## src/rtl/alu_add_issue_if.sv

```systemverilog
// Bundles the request, result and adder-side signals of alu_add_issue.
// The slave modport is the issue block; the master modport is its environment.
interface alu_add_issue_if #(
   parameter int IN_WL  = 15,
   parameter int OUT_WL = 16,
   parameter int TAG_W  = 4,
   parameter int DEPTH  = 4
);
   localparam int LW = $clog2(DEPTH) + 1;

   logic              in_valid;
   logic              in_ready;
   logic [IN_WL-1:0]  in_a;
   logic [IN_WL-1:0]  in_b;
   logic [TAG_W-1:0]  in_tag;
   logic [IN_WL-1:0]  add_a;
   logic [IN_WL-1:0]  add_b;
   logic [OUT_WL-1:0] add_r;
   logic              out_valid;
   logic              out_ready;
   logic [OUT_WL-1:0] out_r;
   logic [TAG_W-1:0]  out_tag;
   logic [LW-1:0]     level;

   modport master (
      output in_valid, in_a, in_b, in_tag, out_ready, add_r,
      input  in_ready, add_a, add_b, out_valid, out_r, out_tag, level
   );

   modport slave (
      input  in_valid, in_a, in_b, in_tag, out_ready, add_r,
      output in_ready, add_a, add_b, out_valid, out_r, out_tag, level
   );
endinterface

```

## src/rtl/alu_add_issue.sv

```systemverilog
// Issues operand pairs to an external 1-cycle adder, tracks tags through a
// two-stage valid pipeline and buffers results in order in a small FIFO.
module alu_add_issue #(
   parameter int IN_WL  = 15,
   parameter int OUT_WL = 16,
   parameter int TAG_W  = 4,
   parameter int DEPTH  = 4
) (
   input  logic         clk,
   input  logic         rstb,
   alu_add_issue_if.slave bus
);
   localparam int PW = $clog2(DEPTH);
   localparam int LW = PW + 1;

   logic                    v1_r;
   logic                    v2_r;
   logic [TAG_W-1:0]        tag1_r;
   logic [TAG_W-1:0]        tag2_r;
   logic [IN_WL-1:0]        add_a_r;
   logic [IN_WL-1:0]        add_b_r;
   logic [OUT_WL+TAG_W-1:0] mem_r [DEPTH];
   logic [PW-1:0]           wptr_r;
   logic [PW-1:0]           rptr_r;
   logic [LW-1:0]           level_r;

   logic [LW:0]             inflight_s;
   logic                    in_ready_s;
   logic                    out_valid_s;
   logic                    accept_s;
   logic                    pop_s;
   logic [LW-1:0]           level_nx_s;

   // Credit check counts every result already committed to a FIFO slot.
   always_comb begin
      inflight_s  = {1'b0, level_r} + {{LW{1'b0}}, v1_r} + {{LW{1'b0}}, v2_r};
      in_ready_s  = (inflight_s < (LW+1)'(DEPTH));
      out_valid_s = (level_r != {LW{1'b0}});
      accept_s    = bus.in_valid & in_ready_s;
      pop_s       = out_valid_s & bus.out_ready;
      if (v2_r && !pop_s) begin
         level_nx_s = level_r + LW'(1);
      end else if (!v2_r && pop_s) begin
         level_nx_s = level_r - LW'(1);
      end else begin
         level_nx_s = level_r;
      end
   end

   // Stage 1: launch operands to the adder and remember the tag.
   always_ff @(posedge clk) begin
      if (!rstb) begin
         v1_r    <= 1'b0;
         tag1_r  <= {TAG_W{1'b0}};
         add_a_r <= {IN_WL{1'b0}};
         add_b_r <= {IN_WL{1'b0}};
      end else begin
         v1_r <= accept_s;
         if (accept_s) begin
            tag1_r  <= bus.in_tag;
            add_a_r <= bus.in_a;
            add_b_r <= bus.in_b;
         end
      end
   end

   // Stage 2: valid/tag line up with add_r from the external adder.
   always_ff @(posedge clk) begin
      if (!rstb) begin
         v2_r   <= 1'b0;
         tag2_r <= {TAG_W{1'b0}};
      end else begin
         v2_r   <= v1_r;
         tag2_r <= tag1_r;
      end
   end

   // FIFO pointers and occupancy; pointers wrap naturally as DEPTH is 2^PW.
   always_ff @(posedge clk) begin
      if (!rstb) begin
         wptr_r  <= {PW{1'b0}};
         rptr_r  <= {PW{1'b0}};
         level_r <= {LW{1'b0}};
      end else begin
         if (v2_r) begin
            wptr_r <= wptr_r + PW'(1);
         end
         if (pop_s) begin
            rptr_r <= rptr_r + PW'(1);
         end
         level_r <= level_nx_s;
      end
   end

   // FIFO storage; contents are only observed while level is non-zero.
   always_ff @(posedge clk) begin
      if (v2_r) begin
         mem_r[wptr_r] <= {bus.add_r, tag2_r};
      end
   end

   assign bus.in_ready  = in_ready_s;
   assign bus.out_valid = out_valid_s;
   assign bus.add_a     = add_a_r;
   assign bus.add_b     = add_b_r;
   assign bus.level     = level_r;
   assign {bus.out_r, bus.out_tag} = mem_r[rptr_r];
endmodule

```

## src/flat_wrapper.sv

```systemverilog
// flat-port wrapper written by rule: the top's interface ports become plain ports
module alu_add_issue_flat 
#(
   parameter int IN_WL  = 15,
   parameter int OUT_WL = 16,
   parameter int TAG_W  = 4,
   parameter int DEPTH  = 4
)
  (clk, rstb, bus_in_valid, bus_in_a, bus_in_b, bus_in_tag, bus_out_ready, bus_add_r, bus_in_ready, bus_add_a, bus_add_b, bus_out_valid, bus_out_r, bus_out_tag, bus_level);
  alu_add_issue_if #(.IN_WL(IN_WL), .OUT_WL(OUT_WL), .TAG_W(TAG_W), .DEPTH(DEPTH)) bus_i ();
  input  logic clk;
  input  logic rstb;
  input wire logic [$bits(bus_i.in_valid)-1:0] bus_in_valid;
  input wire logic [$bits(bus_i.in_a)-1:0] bus_in_a;
  input wire logic [$bits(bus_i.in_b)-1:0] bus_in_b;
  input wire logic [$bits(bus_i.in_tag)-1:0] bus_in_tag;
  input wire logic [$bits(bus_i.out_ready)-1:0] bus_out_ready;
  input wire logic [$bits(bus_i.add_r)-1:0] bus_add_r;
  output wire logic [$bits(bus_i.in_ready)-1:0] bus_in_ready;
  output wire logic [$bits(bus_i.add_a)-1:0] bus_add_a;
  output wire logic [$bits(bus_i.add_b)-1:0] bus_add_b;
  output wire logic [$bits(bus_i.out_valid)-1:0] bus_out_valid;
  output wire logic [$bits(bus_i.out_r)-1:0] bus_out_r;
  output wire logic [$bits(bus_i.out_tag)-1:0] bus_out_tag;
  output wire logic [$bits(bus_i.level)-1:0] bus_level;
  assign bus_i.in_valid = bus_in_valid;
  assign bus_i.in_a = bus_in_a;
  assign bus_i.in_b = bus_in_b;
  assign bus_i.in_tag = bus_in_tag;
  assign bus_i.out_ready = bus_out_ready;
  assign bus_i.add_r = bus_add_r;
  assign bus_in_ready = bus_i.in_ready;
  assign bus_add_a = bus_i.add_a;
  assign bus_add_b = bus_i.add_b;
  assign bus_out_valid = bus_i.out_valid;
  assign bus_out_r = bus_i.out_r;
  assign bus_out_tag = bus_i.out_tag;
  assign bus_level = bus_i.level;
  alu_add_issue #(.IN_WL(IN_WL), .OUT_WL(OUT_WL), .TAG_W(TAG_W), .DEPTH(DEPTH)) u_core (.clk(clk), .rstb(rstb), .bus(bus_i));
endmodule
```

## config.mk

```make
export PLATFORM = asap7
export DESIGN_NAME = alu_add_issue_flat
export DESIGN_NICKNAME = d
export VERILOG_FILES = /design/src/rtl/alu_add_issue_if.sv /design/src/rtl/alu_add_issue.sv /design/src/flat_wrapper.sv
export SDC_FILE = /design/constraint.sdc
export NUM_CORES = 1
export LEC_CHECK = 0
export BUFFER_PORTS_ARGS = -buffer_cell BUFx2_ASAP7_75t_R
export CORE_ASPECT_RATIO = 1.4
export CORE_UTILIZATION = 30
export CORNER = WC
export CTS_CLUSTER_DIAMETER = 50
export DETAILED_ROUTE_END_ITERATION = 8
export PLACE_DENSITY = 0.47
export SKIP_CTS_REPAIR_TIMING = 1
export SLEW_MARGIN = 20
export SYNTH_ARGS = -nofsm -noshare
export SYNTH_HDL_FRONTEND = slang
export SYNTH_SLANG_ARGS = --single-unit
```

## constraint.sdc

```tcl
# times in ps, capacitances in fF
create_clock -name clk -period 452 [get_ports clk]
set_input_delay 67.8 -clock clk [delete_from_list [all_inputs] [get_ports clk]]
set_output_delay 67.8 -clock clk [all_outputs]
set_load 3 [all_outputs]
```

== After elaboration in Yosys (flattened, before gate mapping) ==
Memory sizes are Yosys's and may differ from the RTL's. A register that Yosys moved wholly into a read port is not among the register bits.
Index checks and enable logic that the tools add are counted.
Cells by class
  add/subtract/negate cells: 6
  magnitude comparators: 1
  multiplexer cells: 6
  bitwise gates (word level): 2
  reductions and logical operators: 6
Operators with widths (number)
  3-bit two-way mux: 2
  2-bit by 1-bit adder with 2-bit output (second input constant): 2
  3-bit by 1-bit adder with 4-bit output: 1
  4-bit by 1-bit adder with 4-bit output: 1
  4-bit by 3-bit < comparator with 1-bit output (second input constant): 1
  2-bit two-way mux: 2
  3-bit by 1-bit adder with 3-bit output (second input constant): 1
  3-bit nonzero test: 1
  3-bit by 1-bit subtractor with 3-bit output (second input constant): 1
  1-bit AND: 2
  1-bit logical AND: 2
  1-bit logical NOT: 2
  1-bit two-way mux: 2
  2-bit nonzero test: 1
Word-level totals
  bits in registers: 47
  memory bits (writable): 80
  logic and storage cells: 31
  memories kept: 1
Memories
  u_core.mem_r: words 4, bits a word 20, rd ports 1, clocked after Yosys merged registers in 1, write ports 1, RTL line alu_add_issue.sv:22  | logic [OUT_WL+TAG_W-1:0] mem_r [DEPTH];

== Logic depth before layout (Yosys ltp) ==
Gate-level depths: netlist (run 1).
  depth after elaboration: 5
  depth in mapped cells: 6
  gate-level depth less buffers: 4

== Worst setup path after synthesis (run 1) ==
No wires, ideal clock.
  kind: register to output
  start point: register with a tool-made name
  end point: output port bus_out_r[0]
  arrival time: 286.9 ps
  path slack: 97.3 ps
  cell stages (with the launch flop): 6
  cells stage by stage: DFFHQNx1 BUFx2 BUFx2 NAND2x1 OA211x2 AO21x1
RTL lines
  end, declared: RTL line flat_wrapper.sv:23  | output wire logic [$bits(bus_i.out_r)-1:0] bus_out_r;

==> results.md, run 1 <==
- Along the worst path, the maximum fanout reaches 44.
- The average instance in the mapped netlist occupies 0.126 um^2.
- The cell row count is 71.
- The overall die height is 21.5 um.
- Data on the critical path is required at its endpoint by 384 ps.
- The global-route wire length before repair is 2.47 mm.
- The count of synthesis-stage warnings from yosys is 1.
- The number of antenna-violating nets in the routed design is 0.
- Entering global routing, the biggest net connects 45 pins.
- The starting DRC count in detailed routing is 121.
- Setup repair after global routing could not meet its margin everywhere.
- The critical path class is reg2out.
- After detailed placement, the design holds a cell count of 866.
- The number of buffers between clock root and the deepest sink is 2.
- The utilization of the core after routing is 38.3%.
- The switching component of the power is 0.184 mW.
- After synthesis the netlist holds a flip-flop and latch count of 129.
- During I/O placement, the number of pins put on the boundary was 109.
- In the final design database the tool counted 855 nets.
- The tightest min-delay check is of the in2reg type.
- The final weighted congestion in routability-driven placement is 0.548.
- The core outline area is 266 um^2.
- The max-capacitance violation count is 0.
- The number of hold violations in the final report is 0.
- With fillers left out, the area of the finished cells amounts to 102 um^2.
- The final setup violation count is 20.
- The power density over cell area is 7480 nW/um^2.
- For this run, the register share of the synthesized area comes to 46.2%.
- The number of distinct library cell variants in the gate-level netlist after synthesis is 24.
- The signal on the critical path passes through BUFx16f -> OA211x2 -> AO21x1 -> BUFx3.
- Clock skew on the completed layout was measured at 8.93 ps.
- The leakage component of the power is 1350 nW.
- The floorplan step set the die width to 15.9 um.
- Data arrives at the worst endpoint at 447 ps.
- On the worst path, the slowest cell contributes a delay of 118 ps.
- The clock network power share is 38.4%.
- The cell-internal power is 0.577 mW.
- For the pin with the worst max-slew slack, the measured transition is 151 ps.
- The number of instances in the synthesized netlist is 646.
- The checks that failed: setup timing.
- The total overflow left after global routing is 0.
- The number of buffers inserted by port buffering is 108.
- The worst setup path is captured at an output port.
- After clock tree synthesis, the clock-pin slew on the worst setup and hold paths is 22 ps.
- The worst pin sits at a relative slew slack of 52.9%.
- The worst-path cell with the longest stage delay is DFFHQNx3_ASAP7_75t_R.
- The proportion of power drawn by flip-flops and latches is 43.0%.
- The routed design uses 135 um of M4 wire.
- The number of global-route vias before repair was 5124.
- STA classifies the critical path startpoint as a flip-flop.
- The final max-slew violation count is 0.
- The peak ir drop on the vdd network is 2.24 mV.
- Summing all placed instances gives a cell area of 90.8 um^2.
- The cell at the root of the clock tree is BUFx4_ASAP7_75t_R.
- Detailed placement ended at an HPWL of 1.07 mm.
- The number of nets handed over by synthesis was 700.
- In the finished design, the share of the clock period the worst path needs comes to 114%.
- The number of H-tree branching levels is 4.
- The die covers 342 um^2.
- The total M3 wirelength after detailed routing is 772 um.
- Across all setup checks in the final design, the least slack found is -62.5 ps.
- In this run switching power makes up 24.1% of total power.
- In the routed layout, each cell is associated on average with a via count of 5.77.
- The initial utilization of the core area, before any placement, comes to 30.6%.
- Dividing the detail-routed wire length by the instance count gives 1.68 um.
- For this run, design rule violations remaining after detail routing come to 0.
- The run finished, with violations left.
- The number of vias in the routed layout is 5512.
- The clock buffer count from CTS is 17.
- The time the final worst path needs with I/O delays and setup is 515 ps.
- Wires add up to 1.61 mm.
- TritonCTS built the clock tree.
- Combinational logic burns 18.7% of the power.
- Fill cells in the final layout number 1289.
- The fraction of layout instances using a drive strength above 1 is 44.1%.
- The clock sink count is 129.
- Relative to the synthesized area, the layout overhead comes to 25.2%.
- The later pin in the worst-skew pair is clocked with a latency of 124 ps.
- The overall global routing resource usage is 5.74%.
- The combined area of all synthesized cells is 81.4 um^2.
- The timing-limited maximum frequency is 1.94 GHz.
- The worst hold margin is 11.9 ps.
- 0 antenna diodes ended up in the layout.
- The detailed router put a total of 652 um of wire on M2.
- The count of cells in the finished layout, fillers not included, comes to 956.
- For this run, the detailed router's first-pass iteration total came to 4.
==> cell type report <==
type | count | area (um^2) | share of cell area (%)
clock buffers | 27 | 5.16 | 5.07
multi-input cells | 377 | 35.7 | 35.0
flip-flops and latches | 129 | 37.6 | 37.0
well taps | 142 | 4.14 | 4.07
clock inverters | 5 | 0.394 | 0.387
repair buffers | 181 | 14.6 | 14.4
inverters | 95 | 4.17 | 4.09
==> synth_stat cells <==
cell type	instances	area share (%)
DFFHQNx1_ASAP7_75t_R	129	46
BUFx5_ASAP7_75t_R	3	0.43
INVx1_ASAP7_75t_R	95	5.1
AND2x2_ASAP7_75t_R	21	2.3
BUFx4f_ASAP7_75t_R	3	0.43
BUFx2_ASAP7_75t_R	30	2.7
OA211x2_ASAP7_75t_R	20	2.9
NOR2x1_ASAP7_75t_R	69	7.4
XNOR2x2_ASAP7_75t_R	4	0.79
AND2x4_ASAP7_75t_R	1	0.18
OR2x2_ASAP7_75t_R	1	0.11
AO21x1_ASAP7_75t_R	93	10
NAND2x1_ASAP7_75t_R	53	5.7
AND3x1_ASAP7_75t_R	8	0.86
OR3x1_ASAP7_75t_R	3	0.32
MAJx2_ASAP7_75t_R	1	0.16
XOR2x2_ASAP7_75t_R	1	0.20
AND4x1_ASAP7_75t_R	2	0.25
OR4x1_ASAP7_75t_R	1	0.13
OAI21x1_ASAP7_75t_R	4	0.57
NAND3x1_ASAP7_75t_R	1	0.20
BUFx3_ASAP7_75t_R	4	0.43
OA21x2_ASAP7_75t_R	94	12
BUFx6f_ASAP7_75t_R	5	0.90
==> power by group through the flow <==
stage	sequential [mW]	combinational, mW	clock [mW]
finish	0.327	0.142	0.292
global route	0.329	0.150	0.308
CTS	0.327	0.133	0.298
detailed placement	0.335	0.133	0
global placement	0.335	0.132	0
floorplan	0.334	0.104	0
==> flip-flops by register name, summed over array words and instances, names as in the netlist, named ones only <==
register	count
u_core.bus.add_a	15
u_core.mem_r	80
u_core.bus.add_b	15
u_core.tag1_r	4
u_core.wptr_r	2
u_core.tag2_r	4
u_core.v2_r	1
u_core.rptr_r	2
u_core.v1_r	1
u_core.bus.level	3
==> cells by family (layout without fill, tap and decap cells) <==
family                     count (synthesis)  after routing  synth area share, %
and+or+nand+nor                          160            160                 17.4
AOI/OAI and AO/OA                        211            211                 25.2
buffers and inverters                    140            308                 9.98
xor gates and xnor gates                   5              5                0.985
DFF                                      129            129                 46.2
adders and majority gates                  1              1                0.161
==> layout by cell type (no fill, tap or decap), drive strengths merged <==
cell type and count:
BUF 208, DFFHQN 129, INV 100, OA21 94, AO21 93, NOR2 69
NAND2 53, AND2 22, OA211 20, AND3 8, OAI21 4, XNOR2 4
OR3 3, AND4 2, NAND3 1, MAJ 1, OR2 1, OR4 1
XOR2 1
==> worst max-delay path: cells and delay by family (launching register included) <==
kind | cells | cell delay, ps
compound gates | 2 | 101
flops | 1 | 118
buf+inv | 2 | 82
==> worst paths after layout <==
| path | startpoint | endpoint | slack, ps | depth (start not counted) |
|---|---|---|---|---|
| max reg2reg | u_core.v2_r | u_core.mem_r[2][6] | 62 | 6 |
| min reg2reg | u_core.tag1_r[3] | u_core.tag2_r[3] | 87 | 2 |
| min | bus_add_r[11] | u_core.mem_r[1][15] | 12 | 3 |
| max | flip-flop | bus_out_tag[0] | -63 | 4 |
==> metrics by stage <==
step	power [mW]	setup TNS (ps)	worst slack, ps
final	0.762	-1045	-62.5
after global routing	0.787	-1428	-83.1
after CTS	0.759	-1668	-85.1
after detailed placement	0.468	0	50.7
after global placement	0.467	0	56.6
after floorplan	0.438	0	97.3
==> routing by layer <==
metal | global-route usage (%) | up-vias | part of all wire (%)
M1 | - | 2369 | -
M2 | 11.8 | 2873 | 41
M3 | 11.2 | 219 | 48
M4 | 3.26 | 51 | 8.4
M5 | 2.00 | 0 | 2.8
M6 | 0 | 0 | 0
M7 | 0 | - | 0
No activity file was read; power rests on OpenSTA's default activity.
==> run 2: changes to the inputs <==
Clock period 452 ps to 560 ps, I/O delays scaled along.
==> run 2 against run 1 <==
Against the previous run:
- the run now ends clean
- sequential share of layout area rose by 1.7 points
- first-iteration DRC count is 2.5% higher
- die area unchanged
- critical path type unchanged
- largest cell class unchanged
- largest power group unchanged
==> results.md, run 2 (same netlist as run 1, synthesis figures left out) <==
- The number of hold violations in the final report is 0 (unchanged).
- The initial core utilization is 30.6% (unchanged).
- The I/O pin count was 109 (unchanged).
- The library cell used most frequently in the layout, excluding fill and tap cells, is BUFx2_ASAP7_75t_R.
- The leakage component of the power is 1250 nW (-7.3%).
- The peak ir drop on the vdd network is 1.57 mV (-30%).
- The core outline area was 266 um^2 (unchanged).
- The data required time of the critical path is 476 ps (+92 ps).
- The final wirelength came to 1.53 mm (-4.6%).
- The switching share of power was 23.8% (-0.35 points).
- The number of global-route vias before repair is 5130 (+0.12%).
- The portion of total power attributed to combinational logic is 18.0% (-0.7 points).
- The final setup violation count is 0 (-100%).
- The clock-pin slew of the registers on the worst-case setup and hold paths was 22 ps (about the same).
- The final critical path takes up 96.8% of the cycle.
- The fraction of layout instances using a drive strength above 1 came to 40.8% (-3.3 points).
- The time the final worst path needs with I/O delays and setup is 542 ps.
- The total die area is 342 um^2 (unchanged).
- The worst setup slack for register-to-register paths was 142 ps (+81 ps).
- The max-capacitance violation count is 0 (unchanged).
- The final routed DRC violation total is 0 (unchanged).
- The top cell types in the final layout, fill and taps aside, are 136 x BUFx2_ASAP7_75t_R, 128 x DFFHQNx1_ASAP7_75t_R, 94 x INVx1_ASAP7_75t_R, 94 x OA21x2_ASAP7_75t_R, 93 x AO21x1_ASAP7_75t_R.
- On the critical path, the stage with the largest delay is an instance of DFFHQNx3_ASAP7_75t_R.
- The post-route M2 wirelength was 597 um (-8.4%).
- The cell row count is 71 (unchanged).
- The number of iterations in the first detailed-routing pass is 4 (unchanged).
- The kind of start point of the critical path is a flip-flop.
- The actual slew at the worst max-slew pin came to 193 ps (+42.3 ps).
- The power density over cell area is 6160 nW/um^2 (-18%).
- The number of vias in the routed layout is 5290 (-4.0%).
- The clock skew is 7.56 ps (-1.37 ps).
- The depth of the worst register-to-register path came to 5 (-1).
- The clock network power share is 37.9% (-0.5 points).
- The final weighted congestion in routability-driven placement is 0.551 (+0.55%).
- The maximum net fanout on the critical path is 36 (-18%).
- The number of filler cells placed in the layout is 1332 (+3.3%).
- The routed wire length per instance is 1.68 um (about the same).
- The critical path class is reg2out.
- The clock insertion delay at the later pin of the skew report is 123 ps (about the same).
- For this run, the top clock speed supported by timing is 1.85 GHz.
- The cell area after layout is 97.4 um^2 (-4.4%).
- TritonCTS built the clock tree.
- The remaining global-route overflow is 0 (unchanged).
- The number of H-tree branching levels is 4 (unchanged).
- The overall global routing resource usage was 5.64% (-0.10 points).
- More flip-flops sit in one register than any other, and that register is u_core.mem_r.
- The area of all sequential standard cells is 37.6 um^2 (unchanged).
- The starting DRC count in detailed routing was 124 (+2.5%).
- The worst hold path begins at bus_in_b[12].
- From synthesis to final layout, the design area changed by 19.7%.
- The switching component of the power is 0.143 mW (-22%).
- The final antenna diode count is 0 (unchanged).
- The tightest slew margin relative to the limit is 39.7% (-13 points).
- The final max-slew violation count is 0 (unchanged).
- The total M3 wirelength after detailed routing is 738 um (-4.4%).
- The routed length on M4 is 152 um (+13%).
- The vias per cell is 5.80 (+0.60%).
- The overall die height was 21.5 um (unchanged).
- The path class of the lowest-slack min-delay path is in2reg.
- The x dimension of the die was 15.9 um (unchanged).
- The proportion of power drawn by flip-flops and latches is 44.1% (+1.1 points).
- In this run the clock root is driven by a BUFx4_ASAP7_75t_R.
- The cell-internal power was 0.456 mW (-21%).
- The number of antenna-violating nets in the routed design is 0 (unchanged).
- The critical path goes through BUFx5 -> OA211x2 -> AO21x1 -> BUFx2.
- STA classifies the critical path endpoint as an output port.
- The multi-input logic area is 35.6 um^2 (-0.16%).
- Setup repair after global routing left no endpoint under its margin.
- The number of buffers between clock root and the deepest sink was 2 (unchanged).
- The total cell area at the placement stage is 90.4 um^2 (-0.47%).
- The half-perimeter wire length after detailed placement is 1.06 mm (-1.0%).
- The destination of the worst register-to-register timing path is u_core.bus.add_b[10].
- The run finished with clean final reports.
- The global-route wire length before repair came to 2.43 mm (-1.8%).
- The clock sink count was 129 (unchanged).
- The most critical setup path has its endpoint at bus_out_r[7].
- The total negative setup slack is 0 ps (+1045 ps).
- The delay of the slowest critical-path stage is 109 ps (-9 ps).
- The worst register-to-register path begins at u_core.bus.level[0].
- The total number of nets in the final design is 812 (-5.0%).
- The endpoint arrival time on the critical path came to 458 ps (+11 ps).
- The largest net degree at the start of global routing is 45 (unchanged).
- The number of buffers inserted by port buffering is 108 (unchanged).
- The clock buffer count from CTS is 17 (unchanged).
- The number of flip-flops under the largest register name came to 80 (unchanged).
## run 2: cell types whose count changed in the layout (fill, tap and decap cells not counted)
cell,previous run,this run
BUFx3_ASAP7_75t_R,25,3
BUFx2_ASAP7_75t_R,151,136
BUFx12f_ASAP7_75t_R,3,0
BUFx4f_ASAP7_75t_R,1,4
INVx3_ASAP7_75t_R,4,1
BUFx6f_ASAP7_75t_R,3,1
BUFx16f_ASAP7_75t_R,1,0
INVx5_ASAP7_75t_R,1,0
NAND2x1_ASAP7_75t_R,52,53
NAND2x2_ASAP7_75t_R,1,0
## run 2: worst min path at each step
stage	end	slack [ps]	cells after the start
floorplan	u_core.tag2_r[0]	91	2
global placement	u_core.tag2_r[3]	92	2
detailed placement	u_core.tag2_r[3]	93	2
CTS	u_core.mem_r[1][19]	-3	2
global route	u_core.bus.add_b[8]	8	3
finish	u_core.bus.add_b[12]	19	3
## run 2: critical path: cells and delay by family (launching register included)
| kind | cells | cell delay (ps) |
|---|---|---|
| compound gates | 2 | 104 |
| buf+inv | 2 | 111 |
| flops | 1 | 109 |
## run 2: metal layers
layer | part of all wire [%] | GRT usage [%]
M7 | 0 | 0
M6 | 0 | 0
M3 | 48 | 11.1
M2 | 39 | 11.3
M4 | 9.9 | 3.40
M5 | 2.8 | 1.99
## run 2: power groups by stage
stage          combinational (mW)  clock (mW)  sequential, mW
2_1_floorplan              0.0841           0           0.269
3_3_place_gp                0.106           0           0.271
3_5_place_dp                0.107           0           0.271
4_1_cts                     0.107       0.233           0.265
5_1_grt                     0.114       0.241           0.266
6_report                    0.108       0.228           0.265
## run 2: cell type report
type / instances / share of cell area [%]
clock buffer: 30 / 5.39
clock inverter: 1 / 0.0749
inverter: 95 / 4.28
multi-input combinational: 377 / 36.6
sequential: 129 / 38.7
tap: 142 / 4.25
timing repair buffer: 138 / 10.8
## run 2: metrics by stage
| stage | cells | worst slack, ps | utilization (%) | total power [mW] | hold WS (ps) |
|---|---|---|---|---|---|
| global placement | 863 | 139 | 34.0 | 0.377 | 92.5 |
| global route | 912 | 0.875 | 36.6 | 0.620 | 7.90 |
| CTS | 894 | 2.10 | 36.0 | 0.605 | -3.14 |
| finish | 912 | 18.2 | 36.6 | 0.600 | 19.4 |
| floorplan | 646 | 189 | - | 0.353 | 91.2 |
| detailed placement | 863 | 136 | 34.0 | 0.378 | 92.5 |
==> run 3: changes to the inputs <==
Settings changed: SETUP_SLACK_MARGIN set to 20.0.
==> run 3 against run 2 <==
Against the previous run:
- flip-flop and latch count is the same
- final area up 0.21%
- via count rose by 0.21%
- sequential power barely moved
- combinational power barely moved
- maximum frequency rose by 2.6%
- global-route usage unchanged
- non-clock buffer count did not move
- die area unchanged
- first-iteration DRC count is 19% lower
- register-to-register slack barely moved
- utilization rose by 0.077 points
- largest cell class unchanged
- largest power group unchanged
- highest routed layer unchanged
==> results.md, run 3 (same netlist as run 1, synthesis figures left out) <==
- The actual slew at the worst max-slew pin is 192 ps (-0.478 ps).
- The category of the worst setup path capture point is an output port.
- The number of buffers between clock root and the deepest sink came to 2 (unchanged).
- The leakage component of the power is 1250 nW (+0.63%).
- The global-route wire length before repair is 2.43 mm (unchanged).
- The startpoint of the lowest-slack hold path is bus_in_b[12].
- The layout-stage area growth over the synthesis result is 19.9%.
- The total number of nets in the final design is 812 (unchanged).
- The final max-slew violation count is 0 (unchanged).
- The clock sink count was 129 (unchanged).
- The half-perimeter wire length after detailed placement is 1.06 mm (unchanged).
- The peak ir drop on the vdd network is 1.57 mV (about the same).
- The share of the cycle needed by the critical path after routing was 94.3% (-2.4 points).
- The data required time of the critical path is 476 ps (about the same).
- The starting DRC count in detailed routing came to 101 (-19%).
- The overall global routing resource usage came to 5.64% (unchanged).
- The post-route M2 wirelength is 598 um (+0.17%).
- The largest net degree at the start of global routing came to 45 (unchanged).
- The routed length on M4 was 152 um (unchanged).
- The clock-pin slew of the registers on the worst-case setup and hold paths is 22 ps (about the same).
- The critical path is of the reg2out type.
- The worst setup slack before clock tree synthesis is 136 ps (unchanged).
- The number of global-route vias before repair is 5130 (unchanged).
- The timing-limited maximum frequency is 1.89 GHz (+2.6%).
- More flip-flops sit in one register than any other, and that register is u_core.mem_r.
- The number of iterations in the first detailed-routing pass is 4 (unchanged).
- The clock skew came to 7.72 ps (+0.159 ps).
- The clock buffer count from CTS is 17 (unchanged).
- The number of antenna-violating nets in the routed design was 0 (unchanged).
- STA classifies the critical path startpoint as a flip-flop.
- The overall die height is 21.5 um (unchanged).
- The cell at the root of the clock tree is BUFx4_ASAP7_75t_R.
- The final antenna diode count is 0 (unchanged).
- The tightest slew margin relative to the limit is 39.9% (+0.15 points).
- The routed wire length per instance is 1.68 um (about the same).
- The final wirelength is 1.53 mm (about the same).
- In the layout the commonest cells are 136 x BUFx2_ASAP7_75t_R, 128 x DFFHQNx1_ASAP7_75t_R, 94 x INVx1_ASAP7_75t_R, 94 x OA21x2_ASAP7_75t_R, 93 x AO21x1_ASAP7_75t_R.
- The final routed DRC violation total is 0 (unchanged).
- The fraction of layout instances using a drive strength above 1 is 40.8% (unchanged).
- The time the final worst path needs with I/O delays and setup is 528 ps (-13.6 ps).
- The remaining global-route overflow is 0 (unchanged).
- The number of flip-flops under the largest register name is 80 (unchanged).
- The total M3 wirelength after detailed routing was 738 um (unchanged).
- The final critical-path setup slack is 31.8 ps (+13.6 ps).
- The number of vias in the routed layout came to 5301 (+0.21%).
- The core outline area is 266 um^2 (unchanged).
- The endpoint arrival time on the critical path is 444 ps (-14 ps).
- The number of H-tree branching levels is 4 (unchanged).
- The most common cell after layout, fill and taps aside is BUFx2_ASAP7_75t_R.
- The run finished with clean final reports.
- The initial core utilization came to 30.6% (unchanged).
- The number of buffers inserted by port buffering is 108 (unchanged).
- Setup repair after global routing could not meet its margin everywhere.
- The clock insertion delay at the later pin of the skew report is 123 ps (about the same).
- The launch point of the worst reg-to-reg path is u_core.bus.level[0].
- The final weighted congestion in routability-driven placement was 0.551 (unchanged).
- The maximum net fanout on the critical path is 36 (unchanged).
- The I/O pin count is 109 (unchanged).
- TritonCTS built the clock tree.
- The cell row count was 71 (unchanged).
- In this run the worst hold path is classified as in2reg.
- The depth of the worst register-to-register path came to 5 (unchanged).
- The vias per cell is 5.81 (+0.21%).
- The max-capacitance violation count is 0 (unchanged).
- The final setup violation count is 0 (unchanged).
- The total negative setup slack is 0 ps (unchanged).
- The hold path depth is 3 (unchanged).
- The power density over cell area is 6150 nW/um^2 (-0.20%).
- The total die area is 342 um^2 (unchanged).
- The number of filler cells placed in the layout is 1333 (+0.075%).
- The x dimension of the die is 15.9 um (unchanged).
- The number of hold violations in the final report came to 0 (unchanged).
[run 3: cell types whose count changed in the layout (fill, tap and decap cells not counted)]
| cell | previous run | this run |
|---|---|---|
| BUFx10_ASAP7_75t_R | 21 | 22 |
| BUFx12f_ASAP7_75t_R | 0 | 1 |
| BUFx5_ASAP7_75t_R | 1 | 0 |
| BUFx6f_ASAP7_75t_R | 1 | 0 |
[run 3: worst max-delay path, stage by stage, from the launching register on]
cell and delay (ps):
DFFHQNx3_ASAP7_75t_R 117, BUFx10_ASAP7_75t_R 62, OA211x2_ASAP7_75t_R 61, AO21x1_ASAP7_75t_R 35, BUFx2_ASAP7_75t_R 37
[run 3: report_power, final]
group          internal (mW)  switching, mW  total [mW]
Clock                  0.147         0.0803       0.228
Combinational         0.0593         0.0478       0.108
Sequential             0.250         0.0145       0.265
Total                  0.456          0.143       0.600
[run 3: cell type report]
type                            count  area, um^2  area share, %
Timing Repair Buffer              138        10.7           11.0
Sequential cell                   129        37.6           38.6
Clock buffer                       30        5.25           5.38
Tap cell                          142        4.14           4.24
Multi-Input combinational cell    377        35.6           36.5
Clock inverter                      1      0.0729         0.0747
Inverter                           95        4.17           4.27
[run 3: routing by layer]
layer / GRT usage (%) / share of wire (%) / vias up
M1: - / - / 2282
M2: 11.3 / 39 / 2753
M3: 11.1 / 48 / 219
M4: 3.40 / 9.9 / 47
M5: 1.99 / 2.8 / 0
M6: 0 / 0 / 0
M7: 0 / 0 / -
[run 3: metrics by stage]
stage	power [mW]	utilization [%]	hold WS, ps	instance area [um^2]	instances
global placement	0.377	34.0	92.5	90.4	863
detailed placement	0.378	34.0	92.5	90.4	863
global route	0.621	36.7	7.90	97.6	912
floorplan	0.353	-	91.2	81.4	646
finish	0.600	36.7	19.2	97.6	912
CTS	0.605	36.0	-3.14	95.7	894
[run 3: worst paths after layout]
check	slack [ps]	to
max	32	bus_out_r[7]
min reg2reg	87	u_core.tag2_r[0]
max reg2reg	142	u_core.bus.add_b[10]
min	19	u_core.bus.add_b[12]
